[src/rtl/xbar_switch_allocator.sv]
// -----------------------------------------------------------------------------
// xbar_switch_allocator
//
// Switch allocator for an IN_N x OUT_M wormhole crossbar. Each output keeps its
// own IDLE/LOCKED state, owner register and round-robin pointer. An IDLE output
// picks a head-carrying input, starting the search at its pointer. It then
// stays locked to that input until the packet's tail flit has crossed. The
// pointer then moves to the input after the owner, so inputs are served fairly.
// All parameters must be >= 2 so that the index fields are at least 1 bit wide.
//
// Ports
//   clk_i        : clock, all state updates on the rising edge
//   rst_ni       : asynchronous active-low reset
//   req_valid_i  : [IN_N]            input i has a flit at its buffer head
//   req_dst_i    : [IN_N*DST_W]      routed output index, slice i = input i
//   flit_id_i    : [IN_N*FLIT_ID_W]  head flit type, slice i = input i
//   out_ready_i  : [OUT_M]           output j can accept a flit this cycle
//   sel_o        : [OUT_M*SEL_W]     crossbar select, slice j = input for output j
//   out_valid_o  : [OUT_M]           output j carries a valid flit this cycle
//   in_pop_o     : [IN_N]            flit of input i consumed this cycle
// -----------------------------------------------------------------------------
module xbar_switch_allocator #(
  parameter int IN_N      = 5,
  parameter int OUT_M     = 5,
  parameter int FLIT_ID_W = 2
) (
  input  logic                              clk_i,
  input  logic                              rst_ni,
  input  logic [IN_N-1:0]                   req_valid_i,
  input  logic [IN_N*$clog2(OUT_M)-1:0]     req_dst_i,
  input  logic [IN_N*FLIT_ID_W-1:0]         flit_id_i,
  input  logic [OUT_M-1:0]                  out_ready_i,
  output logic [OUT_M*$clog2(IN_N)-1:0]     sel_o,
  output logic [OUT_M-1:0]                  out_valid_o,
  output logic [IN_N-1:0]                   in_pop_o
);

  localparam int DST_W = $clog2(OUT_M);
  localparam int SEL_W = $clog2(IN_N);

  localparam logic [FLIT_ID_W-1:0] FID_BODY     = FLIT_ID_W'(2'b00);
  localparam logic [FLIT_ID_W-1:0] FID_TAIL     = FLIT_ID_W'(2'b01);
  localparam logic [FLIT_ID_W-1:0] FID_HEAD     = FLIT_ID_W'(2'b10);
  localparam logic [FLIT_ID_W-1:0] FID_HEADTAIL = FLIT_ID_W'(2'b11);

  typedef enum logic {
    IDLE   = 1'b0,
    LOCKED = 1'b1
  } state_e;

  // Per-input decode of the flit at each buffer head
  logic [DST_W-1:0] dst     [IN_N];
  logic [IN_N-1:0]  is_head;   // HEAD or HEADTAIL: may open a packet
  logic [IN_N-1:0]  is_tail;   // TAIL or HEADTAIL: closes a packet
  logic [IN_N-1:0]  is_body;   // HEAD or BODY: packet continues

  // Per-output results collected for the input-side pop OR
  logic [SEL_W-1:0] owner_w [OUT_M];
  logic [OUT_M-1:0] xfer;

  genvar gi;

  generate
    for (gi = 0; gi < IN_N; gi++) begin : g_in
      logic [FLIT_ID_W-1:0] fid;
      logic                 pop;

      assign dst[gi]     = req_dst_i[gi*DST_W +: DST_W];
      assign fid         = flit_id_i[gi*FLIT_ID_W +: FLIT_ID_W];
      assign is_head[gi] = (fid == FID_HEAD) || (fid == FID_HEADTAIL);
      assign is_tail[gi] = (fid == FID_TAIL) || (fid == FID_HEADTAIL);
      assign is_body[gi] = (fid == FID_HEAD) || (fid == FID_BODY);

      // The owner's destination selects a single output, so at most one term is set
      always_comb begin
        pop = 1'b0;
        for (int j = 0; j < OUT_M; j++) begin
          if (xfer[j] && (owner_w[j] == SEL_W'(gi))) begin
            pop = 1'b1;
          end
        end
      end

      assign in_pop_o[gi] = pop;
    end
  endgenerate

  generate
    for (gi = 0; gi < OUT_M; gi++) begin : g_out
      state_e           state_q, state_d;
      logic [SEL_W-1:0] owner_q, owner_d;
      logic [SEL_W-1:0] ptr_q, ptr_d;
      logic [IN_N-1:0]  elig;
      logic             found;
      logic [SEL_W-1:0] pick;

      // Inputs that hold a packet-opening flit routed to this output
      always_comb begin
        elig = '0;
        for (int i = 0; i < IN_N; i++) begin
          elig[i] = req_valid_i[i] && is_head[i] && (dst[i] == DST_W'(gi));
        end
      end

      // Round-robin pick: first eligible index at ptr, ptr+1, ... modulo IN_N
      always_comb begin
        found = 1'b0;
        pick  = '0;
        for (int k = 0; k < IN_N; k++) begin
          int unsigned idx;
          idx = int'(ptr_q) + k;
          if (idx >= IN_N) begin
            idx = idx - IN_N;
          end
          if (!found && elig[idx]) begin
            found = 1'b1;
            pick  = SEL_W'(idx);
          end
        end
      end

      // A flit crosses only from the owner, only when it is really routed here
      assign xfer[gi] = (state_q == LOCKED) && req_valid_i[owner_q] &&
                        (dst[owner_q] == DST_W'(gi)) && out_ready_i[gi];

      always_comb begin
        state_d = state_q;
        owner_d = owner_q;
        ptr_d   = ptr_q;
        if (state_q == IDLE) begin
          // out_ready_i plays no part here: the grant costs one cycle regardless
          if (found) begin
            state_d = LOCKED;
            owner_d = pick;
          end
        end else if (xfer[gi] && is_tail[owner_q]) begin
          state_d = IDLE;
          ptr_d   = (owner_q == SEL_W'(IN_N - 1)) ? '0 : owner_q + 1'b1;
        end
      end

      always_ff @(posedge clk_i or negedge rst_ni) begin
        if (!rst_ni) begin
          state_q <= IDLE;
          owner_q <= '0;
          ptr_q   <= '0;
        end else begin
          state_q <= state_d;
          owner_q <= owner_d;
          ptr_q   <= ptr_d;
        end
      end

      assign owner_w[gi]                = owner_q;
      // Driven straight from the owner register so out_ready_i never reaches sel_o
      assign sel_o[gi*SEL_W +: SEL_W]   = owner_q;
      assign out_valid_o[gi]            = xfer[gi];
    end
  endgenerate

  // HEAD/BODY flits simply keep the lock; decoded only to document the encoding
  logic unused_body;
  assign unused_body = ^is_body;

endmodule

[config.mk]
export PLATFORM = asap7
export DESIGN_NAME = xbar_switch_allocator
export DESIGN_NICKNAME = d
export VERILOG_FILES = /design/src/rtl/xbar_switch_allocator.sv
export SDC_FILE = /design/constraint.sdc
export NUM_CORES = 1
export LEC_CHECK = 0
export ABC_AREA = 1
export BUFFER_PORTS_ARGS = -buffer_cell BUFx2_ASAP7_75t_R
export CORE_MARGIN = 0.5
export CORE_UTILIZATION = 45
export CORNER = BC
export CTS_CLUSTER_DIAMETER = 10
export CTS_CLUSTER_SIZE = 28
export DETAILED_ROUTE_END_ITERATION = 10
export PLACE_DENSITY = 0.68
export SLEW_MARGIN = 20
export SYNTH_ARGS = -nofsm -noshare
export SYNTH_HDL_FRONTEND = slang
export SYNTH_SLANG_ARGS = --single-unit
[constraint.sdc]
# times in ps, capacitances in fF
create_clock -name clk_i -period 460 [get_ports clk_i]
set_clock_uncertainty 15 [all_clocks]
set_input_delay 23 -clock clk_i [delete_from_list [all_inputs] [get_ports clk_i]]
set_output_delay 23 -clock clk_i [all_outputs]
set_load 2 [all_outputs]
==> results of run 1 <==
[path summary, 6_finish.rpt]
kind / startpoint / endpoint / cells after the start
max in group asynchronous: rst_ni / g_out[4].ptr_q[2]$_DFFE_PN0P_ / 5
min: rst_ni / g_out[1].owner_q[0]$_DFFE_PN0P_ / 4
max reg2reg: g_out[0].ptr_q[2]$_DFFE_PN0P_ / g_out[0].owner_q[0]$_DFFE_PN0P_ / 12
min reg2reg: g_out[0].state_q$_DFF_PN0_ / g_out[0].state_q$_DFF_PN0_ / 1
min in group clk_i: flit_id_i[8] / g_out[2].ptr_q[2]$_DFFE_PN0P_ / 5
max: g_out[2].owner_q[0]$_DFFE_PN0P_ / in_pop_o[2] / 11
[report_power, final]
group	internal (mW)	total (mW)	leakage (nW)	switching (mW)
clock network	0.0468	0.0903	0.750	0.0435
logic	0.816	2.24	66.7	1.43
registers	0.184	0.333	4.07	0.149
[per-stage QoR]
stage                     instances  setup WS [ps]  area, um2
after global placement         1226            149        117
after floorplan                1090            183        113
after global routing           1239            100        118
after detailed placement       1226            146        117
after CTS                      1239            111        118
final                          1239            106        118
[logic make-up (layout without fill, tap and decap cells)]
family	Yosys count	count (layout)
and+or+nand+nor	524	524
AOI/OAI and AO/OA	281	281
buffers and inverters	208	241
DFF	35	35
xor gates and xnor gates	7	7
other	1	35
[sequential cells by signal, summed over array words and instances, names as in the netlist]
| signal | cells |
|---|---|
| g_out.owner_q | 15 |
| g_out.ptr_q | 15 |
| g_out.state_q | 5 |
[per-layer routing]
layer | track usage, % | part of all wire [%] | vias up
M1 | - | - | 3497
M2 | 27.8 | 38 | 4861
M3 | 23.6 | 51 | 477
M4 | 1.89 | 9.4 | 43
M5 | 1.57 | 1.5 | 0
M6 | 0 | 0 | 0
M7 | 0 | 0 | -
[area by class of cell]
cell class	instances	share of cell area (%)
clock inverter	1	0.0739
inverter	167	6.96
sequential	35	11.2
timing repair buffer	66	4.06
multi-input combinational	812	72.8
tie	35	1.29
tap	116	2.86
clock buffer	7	0.727
[critical path, cell delays in order (launching register included)]
cell,delay [ps]
DFFASRHQNx1,70
INVx4,19
NOR2x1,14
INVx1,18
NOR2x1,9
OR4x1,32
NOR2x1,14
AND4x1,36
AND2x2,20
NOR2x1,9
NAND2x1,10
BUFx2,17
[placed cells by master (no fill, tap or decap), types with 2 or more instances in the layout]
cell,count
AND2x2,50
AND3x1,49
AND3x2,2
AND4x1,2
AO21x1,53
AO221x1,4
AO22x1,17
AOI211x1,4
AOI21x1,79
AOI221x1,2
AOI22x1,11
BUFx2,66
BUFx4,5
BUFx8,2
DFFASRHQNx1,35
INVx1,125
INVx2,30
INVx3,7
INVx4,4
NAND2x1,160
NAND2x2,20
NAND3x1,33
NAND3x2,6
NOR2x1,157
NOR2x2,18
NOR3x1,16
OA211x2,3
OA21x2,35
OAI21x1,69
OAI22x1,4
OR2x2,7
OR4x1,3
TIEHIx1,35
XNOR2x2,2
XOR2x2,5
[timing repair]
action,4_1_cts,5_1_grt
hold buffers,5,0
endpoints found under the hold margin,39,0
endpoints found under the setup margin,0,0
==> results by group, run 1 <==
Status
  • Status: finished clean

Logic synthesis
  • Asr flop ratio synth: 100%
  • Yosys top cell area share: about an eighth
  • Syn_area_per_cell: 0.106 um2
  • Commonest cells post-synth: 160 x NAND2x1, 157 x NOR2x1, 125 x INVx1, 79 x AOI21x1, 69 x OAI21x1
  • Most numerous cell in the Yosys netlist: NAND2x1
  • Top post-synthesis cells by area: NAND2x1 13%, NOR2x1 12%, DFFASRHQNx1 12%
  • Synthesized area: 112 um2
  • Largest family of logic cells by synthesized area: simple AND/OR/NAND/NOR gates
  • Yosys cell types: 40
  • Simple-gate portion of the synthesized area: 47.5%
  • Gate Count Post-Synth: around 1,100
  • Compound-Gate Fraction of Synth Area: 28.5%
  • Yosys Warn Count: 1
  • Post-synthesis adder-cell area fraction: 0%
  • Synthesis-stage register bit count: 35
  • Sequential share of the synthesized area: 11.9%
  • Post-synth top flop: DFFASRHQNx1
  • XOR/XNOR share of the synthesized area: 1.00%
  • Cell taking the most area after synthesis: NAND2x1

Floorplanning
  • I/O Pins: 62
  • Core area: 246 um2
  • Row count: 58
  • Die height: between 15 and 20 um
  • Die width: 16.8 um
  • Starting density of the core: between 40% and 50%
  • Die Area: ~280 um2

Route
  • M2 Wirelength: 991 um
  • Pre-antenna DRT Iters: 4
  • DR vias: about 9,000
  • DR DRC count: 0
  • WL per Instance: 2.09 um
  • Vias per cell: 7.17
  • DRT iter0 DRCs: between 100 and 150
  • DR WL M4: 242 um
  • Detailed Route WL: 2.58 mm
  • M3 WL: about 1.3 mm
  • DRT antenna net count: 0

Critical path
  • Crit path required time: 422 ps
  • Crit end category: output port
  • Setup crit start kind: register
  • FF-to-FF setup slack: 143 ps
  • Maximum fanout along the worst path: 8
  • Setup CP Type: register to output port
  • Critical Path AT: 316 ps

STA
  • Worst hold slack: 5.89 ps
  • Relative slew slack: 68.7%
  • Final hold vios: 0
  • Final setup violation count: 0
  • Slew Viols, Final: 0
  • Setup TNS: 0 ps
  • Worst-Margin Slew: 100 ps
  • RSZ-0062 raised after global routing: no
  • Tcrit/Tclk final: 77.0%
  • Max Freq: 2820 MHz
  • Crit path time final: 354 ps

Min path
  • Hold Crit Class: input port to async pin

Finish
  • Layout Area Growth over Synthesis: 5.76%
  • N_diodes: 0
  • Multi-input gate area: roughly 86 um2
  • # fillers: around 1,400
  • FF+latch area: 13.3 um2
  • Fin util: about 48%
  • Final Net Count: between 1,000 and 1,500
  • Share of layout cells above drive strength 1: 23.6%

Global routing
  • Remaining Overflow, GRT: 0
  • Pin count of the biggest net entering global routing: 22
  • GRT Total Usage: between 10% and 20%
  • First-pass GRT wire length: 4.09 mm
  • Vias in the first global route: between 7,000 and 8,000

Clock network
  • Setup Buffers After CTS: 0
  • Post-CTS resize count: 0
  • TritonCTS clock tree: done
  • Clock Tree Root: BUFx4
  • CTS sink count: 35
  • Clock transition at path regs: 18 ps
  • H-tree Lvls: 2
  • Skew-Pair Late Insertion Delay: 44 ps
  • Num CTS Buffers: 5
  • Clock Tree Buf Depth: 2

Placed design
  • GP Congestion: 0.576
  • Hpwl dp: 2.16 mm
  • I/O Buffers: 61

Power and ir drop
  • LEAKAGE: 71.5 nW
  • Peak supply drop: 0.00624 V
  • Total Power: 2.67 mW
  • Pwr per Cell Area: around 23,000 nW/um2

Run
  • Maxcap violations: 0
No activity file was read; power rests on OpenSTA's default activity.
==> run 2, diff against run 1 <==
ABC_AREA = 0   (was 1)
PLACE_DENSITY = 0.71   (was 0.68)
clock period = 310 ps   (was 460 ps; I/O delays follow)
==> results by group, run 2 <==
Finish
  • Top flop regs: g_out.owner_q x15, g_out.ptr_q x15, g_out.state_q x5
  • N_diodes: 0
  • Fin util: around half
  • Design Area, Final: 111 um2
  • Layout Area Growth over Synthesis: 11.1%
  • Most frequent cells in the layout: 81 x AO21x1, 71 x NAND2x1, 69 x INVx1
  • Share of layout cells above drive strength 1: 38.3%
  • Commonest non-fill, non-tap cell in the layout: AO21x1
  • Final Net Count: 1,064

Placed design
  • Post-placement cell area: 107 um2
  • GP Congestion: 0.672
  • Pre-CTS setup slack: -1.23 ps
  • Hpwl dp: about 2.2 mm
  • I/O Buffers: slightly above 60

Clock network
  • Skew-Pair Late Insertion Delay: 44 ps
  • Clock Tree Buf Depth: 2
  • Clock transition at path regs: approximately 19 ps
  • TritonCTS clock tree: done
  • Clock Tree Root: BUFx4
  • Num CTS Buffers: 5
  • CTS sink count: 35
  • H-tree Lvls: 2

Floorplanning
  • Die width: 15.9 um
  • Die height: approximately 16 um
  • Core area: 221 um2
  • I/O Pins: 62
  • Die Area: approximately 250 um2
  • Row count: 55
  • Starting density of the core: 45.4%

Status
  • Status: finished, violations left
  • Failing checks: negative setup slack

Global routing
  • Pin count of the biggest net entering global routing: 36
  • Remaining Overflow, GRT: 0
  • GRT Total Usage: 13.4%
  • Vias in the first global route: ~8,200
  • First-pass GRT wire length: 4.31 mm

Logic synthesis
  • Top post-synthesis cells by area: DFFASRHQNx1 13%, AO21x1 7.1%, OA21x2 6.4%
  • Syn_area_per_cell: 0.108 um2
  • Yosys top cell area share: 13.2%
  • Yosys cell types: 50
  • Most numerous cell in the Yosys netlist: AO21x1
  • Synthesized area: 100 um2
  • Sequential share of the synthesized area: roughly an eighth
  • Yosys Warn Count: 1
  • Synthesis-stage register bit count: 35
  • Gate Count Post-Synth: 930
  • Commonest cells post-synth: 81 x AO21x1, 74 x INVx1, 72 x NAND2x1, 63 x OA21x2, 57 x AND3x1
  • Asr flop ratio synth: 100%
  • Post-synth top flop: DFFASRHQNx1
  • Cell taking the most area after synthesis: DFFASRHQNx1

Route
  • Detailed Route WL: 2.85 mm
  • DRT antenna net count: 0
  • DR vias: 9,857
  • Vias per cell: 8.66
  • WL per Instance: 2.51 um
  • DR DRC count: 0
  • Pre-antenna DRT Iters: 4
  • DRT iter0 DRCs: 270

Critical path
  • Setup crit start kind: register
  • Maximum fanout along the worst path: 6
  • Crit end category: output port
  • Cell family contributing the most delay on the critical path: compound AO/OA/AOI/OAI gates
  • Setup CP Type: register to output port
  • WP buf/inv: 3
  • Critical Path AT: 292 ps
  • Crit path cell chain: BUFx6f, BUFx6f, AND2x4, AO21x1, AND3x1, NOR2x1, OR3x1, NOR2x1, AO33x2, AO21x1, AO221x1, BUFx3
  • CP max stage cell: DFFASRHQNx1
  • Crit path required time: between 200 and 300 ps
  • Crit path largest cell delay: roughly 44 ps

STA
  • RSZ-0062 raised after global routing: yes
  • Slew Viols, Final: 0
  • Max Freq: 3110 MHz
  • Relative slew slack: a little under three fifths
  • Fin worst setup slack: -12.0 ps
  • Worst hold slack: approximately 7.4 ps
  • Tcrit/Tclk final: 104%
  • Worst-Margin Slew: 136 ps
  • Final setup violation count: 2
  • Crit path time final: 322 ps
  • Final hold vios: 0

Power and ir drop
  • Pwr per Cell Area: 22,900 nW/um2
  • Peak supply drop: 0.00694 V
  • LEAKAGE: between 70 and 80 nW

Min path
  • Hold Crit Class: input port to async pin

Run
  • Maxcap violations: 0
run 2: final timing paths:
| kind | slack [ps] | from | cells after the start | to |
|---|---|---|---|---|
| worst max-delay path | -12 | g_out[2].owner_q[1]$_DFFE_PN0P_ | 12 | in_pop_o[0] |
| max in group asynchronous | 241 | rst_ni | 4 | g_out[0].owner_q[2]$_DFFE_PN0P_ |
| worst min-delay path | 7 | rst_ni | 4 | g_out[3].owner_q[0]$_DFFE_PN0P_ |
| worst max register to register | 5 | g_out[2].ptr_q[2]$_DFFE_PN0P_ | 10 | g_out[2].owner_q[1]$_DFFE_PN0P_ |
| min in group clk_i | 8 | flit_id_i[8] | 5 | g_out[0].ptr_q[2]$_DFFE_PN0P_ |
| worst min register to register | 23 | g_out[0].state_q$_DFF_PN0_ | 1 | g_out[0].state_q$_DFF_PN0_ |
run 2: cell families after synthesis:
logic type,synth area share (%)
fa+ha+maj,0.524
buf+inv,10.3
compound gates,35.3
simple gates,37.7
other cells,0.0436
xor+xnor,2.90
flops,13.2
run 2: layout make-up:
| cell class | instances | area (um2) |
|---|---|---|
| clock buffer | 6 | 0.744 |
| clock inverter | 2 | 0.175 |
| fill | 1232 | 109 |
| inverter | 80 | 3.66 |
| multi-input combinational | 732 | 76.8 |
| sequential | 35 | 13.3 |
| tap | 110 | 3.21 |
| tie | 35 | 1.53 |
| timing repair buffer | 138 | 12.0 |
run 2: worst min-delay path, stage by stage:
cell and delay [ps]:
BUFx2 10, BUFx2 11, BUFx2 12, BUFx2 45
run 2: metrics by stage:
step / std cells / power (mW) / TNS [ps]
floorplan: 964 / 2.04 / 0
global placement: 1100 / 2.28 / 0
detailed placement: 1100 / 2.28 / -1.23
CTS: 1127 / 2.47 / -33.8
global route: 1138 / 2.63 / -44.1
finish: 1138 / 2.55 / -17.6
run 2: timing repair:
action,CTS,global route
hold buffers,3,1
endpoints found under the hold margin,39,1
resized for setup,11,12
setup buffers,16,10
setup endpoints to repair,5,6
pin swaps,7,7
run 2: layer usage:
| metal | global-route usage [%] | up-vias | routed length (um) |
|---|---|---|---|
| M7 | 0 | - | 0 |
| M1 | - | 3593 | - |
| M2 | 32.8 | 5287 | 962 |
| M4 | 2.75 | 62 | 417 |
| M6 | 0 | 0 | 0 |
| M5 | 2.13 | 0 | 64 |
| M3 | 27.4 | 915 | 1410 |
run 2: report_power, final:
part | switching, mW | total [mW] | internal (mW)
combinational | 1.10 | 2.10 | 0.995
sequential | 0.0621 | 0.316 | 0.254
clock | 0.0698 | 0.135 | 0.0647
total | 1.23 | 2.55 | 1.31
==> run 3, diff against run 2 <==
BUFFER_PORTS_ARGS = -buffer_cell BUFx4_ASAP7_75t_R   (was -buffer_cell BUFx2_ASAP7_75t_R)
==> results by group, run 3 (same netlist as run 2, synthesis figures left out) <==
Global routing
  • GRT Total Usage: 13.1%
  • Vias in the first global route: ~8,200
  • Remaining Overflow, GRT: 0
  • Pin count of the biggest net entering global routing: 36
  • First-pass GRT wire length: roughly 4.2 mm

Floorplanning
  • Die Area: roughly 250 um2
  • Die height: 15.9 um
  • I/O Pins: 62
  • Core area: 221 um2
  • Starting density of the core: 45.4%
  • Row count: 55
  • Die width: about 16 um

STA
  • Relative slew slack: 57.7%
  • Fin worst setup slack: -6.35 ps
  • Setup TNS: -11.8 ps
  • Max Freq: between 3000 and 4000 MHz
  • Final setup violation count: 3
  • Worst-Margin Slew: 135 ps
  • Tcrit/Tclk final: 102%
  • Final hold vios: 0
  • RSZ-0062 raised after global routing: yes
  • Slew Viols, Final: 0
  • Crit path time final: between 300 and 400 ps

Placed design
  • Hpwl dp: roughly 2.1 mm
  • GP Congestion: 0.649
  • I/O Buffers: 61

Clock network
  • Skew-Pair Late Insertion Delay: roughly 43 ps
  • TritonCTS clock tree: done
  • CTS sink count: 35
  • Clock transition at path regs: 19 ps
  • Clock Tree Buf Depth: 2
  • Num CTS Buffers: 5
  • Clock Tree Root: BUFx4
  • H-tree Lvls: 2

Run
  • Maxcap violations: 0

Route
  • Pre-antenna DRT Iters: 4
  • M3 WL: roughly 1.4 mm
  • WL per Instance: about 2.5 um
  • Vias per cell: 8.74
  • DRT iter0 DRCs: 322
  • Detailed Route WL: between 2 and 3 mm
  • M2 Wirelength: 965 um
  • DR DRC count: 0
  • DR vias: 9,953
  • DR WL M4: 429 um
  • DRT antenna net count: 0
  • Highest routed metal layer: M5

Critical path
  • Setup crit start kind: register
  • Critical Path AT: 286 ps
  • Maximum fanout along the worst path: 5
  • Setup CP Type: register to output port
  • Crit path required time: ~280 ps
  • Critical R2R Capture: g_out[3].owner_q[0]$_DFFE_PN0P_
  • Cell family contributing the most delay on the critical path: compound AO/OA/AOI/OAI gates
  • Worst Reg2Reg Path Length in Cells: 11
  • Crit path cell chain: AND2x2, AND4x1, OA211x2, OAI21x1, AO21x1, INVx2, AO33x2, AO21x1, AO221x1, BUFx4f
  • Crit end category: output port
  • Reg2reg start: g_out[3].ptr_q[0]$_DFFE_PN0P_
  • Cell mode on critical path: AO21x1
  • WP buf/inv: 2
  • Crit path largest cell delay: 54 ps
  • FF-to-FF setup slack: 5 ps
  • CP max stage cell: DFFASRHQNx1

Power and ir drop
  • LEAKAGE: ~76 nW
  • Pwr per Cell Area: 22,900 nW/um2
  • Total Power: about 2.6 mW
  • Peak supply drop: 0.00625 V

Finish
  • Layout Area Growth over Synthesis: 12.6%
  • Final Net Count: around 1,100
  • Commonest non-fill, non-tap cell in the layout: AO21x1
  • N_diodes: 0
  • Top flop regs: g_out.owner_q x15, g_out.ptr_q x15, g_out.state_q x5
  • Most frequent cells in the layout: 81 x AO21x1, 71 x NAND2x1, 69 x INVx1
  • Fin util: 51.2%
  • Share of layout cells above drive strength 1: 38.4%

Min path
  • Hold Crit Class: input port to async pin

Status
  • Failing checks: negative setup slack
  • Status: finished, violations left
## run 3: cell count changes in the layout (fill, tap and decap cells not counted), sizes merged
cell | before | now
BUF | 144 | 145
## run 3: what timing repair did
item | 4_1_cts | 5_1_grt
hold buffers | 3 | 0
gates cloned | 0 | 1
pin swaps | 12 | 12
hold endpoints to repair | 38 | 0
gates resized for setup | 10 | 7
setup endpoints to repair | 7 | 7
setup buffers | 16 | 15
## run 3: area by class of cell
type / count / area (um2)
Tap cell: 110 / 3.21
Clock buffer: 6 / 0.744
Tie cell: 35 / 1.53
Fill cell: 1200 / 108
Timing Repair Buffer: 139 / 13.5
Inverter: 80 / 3.67
Multi-Input combinational cell: 732 / 76.7
Clock inverter: 2 / 0.175
Sequential cell: 35 / 13.3
## run 3: tightest hold or removal path: cells and delay by family
kind | cells | cell delay, ps
buffers and inverters | 3 | 72
## run 3: worst max-delay path by stage
| stage | start | endpoint | slack (ps) | cells past startpoint |
|---|---|---|---|---|
| floorplan | g_out[3].ptr_q[0]$_DFFE_PN0P_ | g_out[3].owner_q[0]$_DFFE_PN0P_ | 19 | 10 |
| global placement | g_out[3].ptr_q[0]$_DFFE_PN0P_ | g_out[3].owner_q[0]$_DFFE_PN0P_ | -5 | 9 |
| detailed placement | g_out[3].ptr_q[0]$_DFFE_PN0P_ | g_out[3].owner_q[0]$_DFFE_PN0P_ | -10 | 9 |
| CTS | g_out[0].owner_q[1]$_DFFE_PN0P_ | in_pop_o[0] | -7 | 11 |
| global route | g_out[0].owner_q[1]$_DFFE_PN0P_ | in_pop_o[0] | -15 | 10 |
| finish | g_out[0].owner_q[1]$_DFFE_PN0P_ | in_pop_o[0] | -6 | 10 |
## run 3: power by group
part,switching (mW),internal (mW),total [mW],leakage [nW]
logic,1.11,1.03,2.14,71.2
clock network,0.0696,0.0644,0.134,0.739
registers,0.0579,0.254,0.312,4.19
## run 3: per-stage QoR
step / worst slack (ps) / hold WS (ps) / instance area (um2) / std cells
final: -6.35 / 2.18 / 113 / 1139
after global routing: -15.2 / 3.10 / 113 / 1139
after CTS: -6.87 / 4.85 / 111 / 1124
after detailed placement: -9.61 / 13.4 / 108 / 1097
after global placement: -5.00 / 13.6 / 108 / 1097
after floorplan: 18.7 / -16.4 / 102 / 964
## run 3: per-layer routing
metal,GRT usage (%),vias up
M1,-,3594
M2,32.6,5261
M6,0,0
M3,25.9,997
M4,2.84,101
M5,2.18,0
M7,0,-
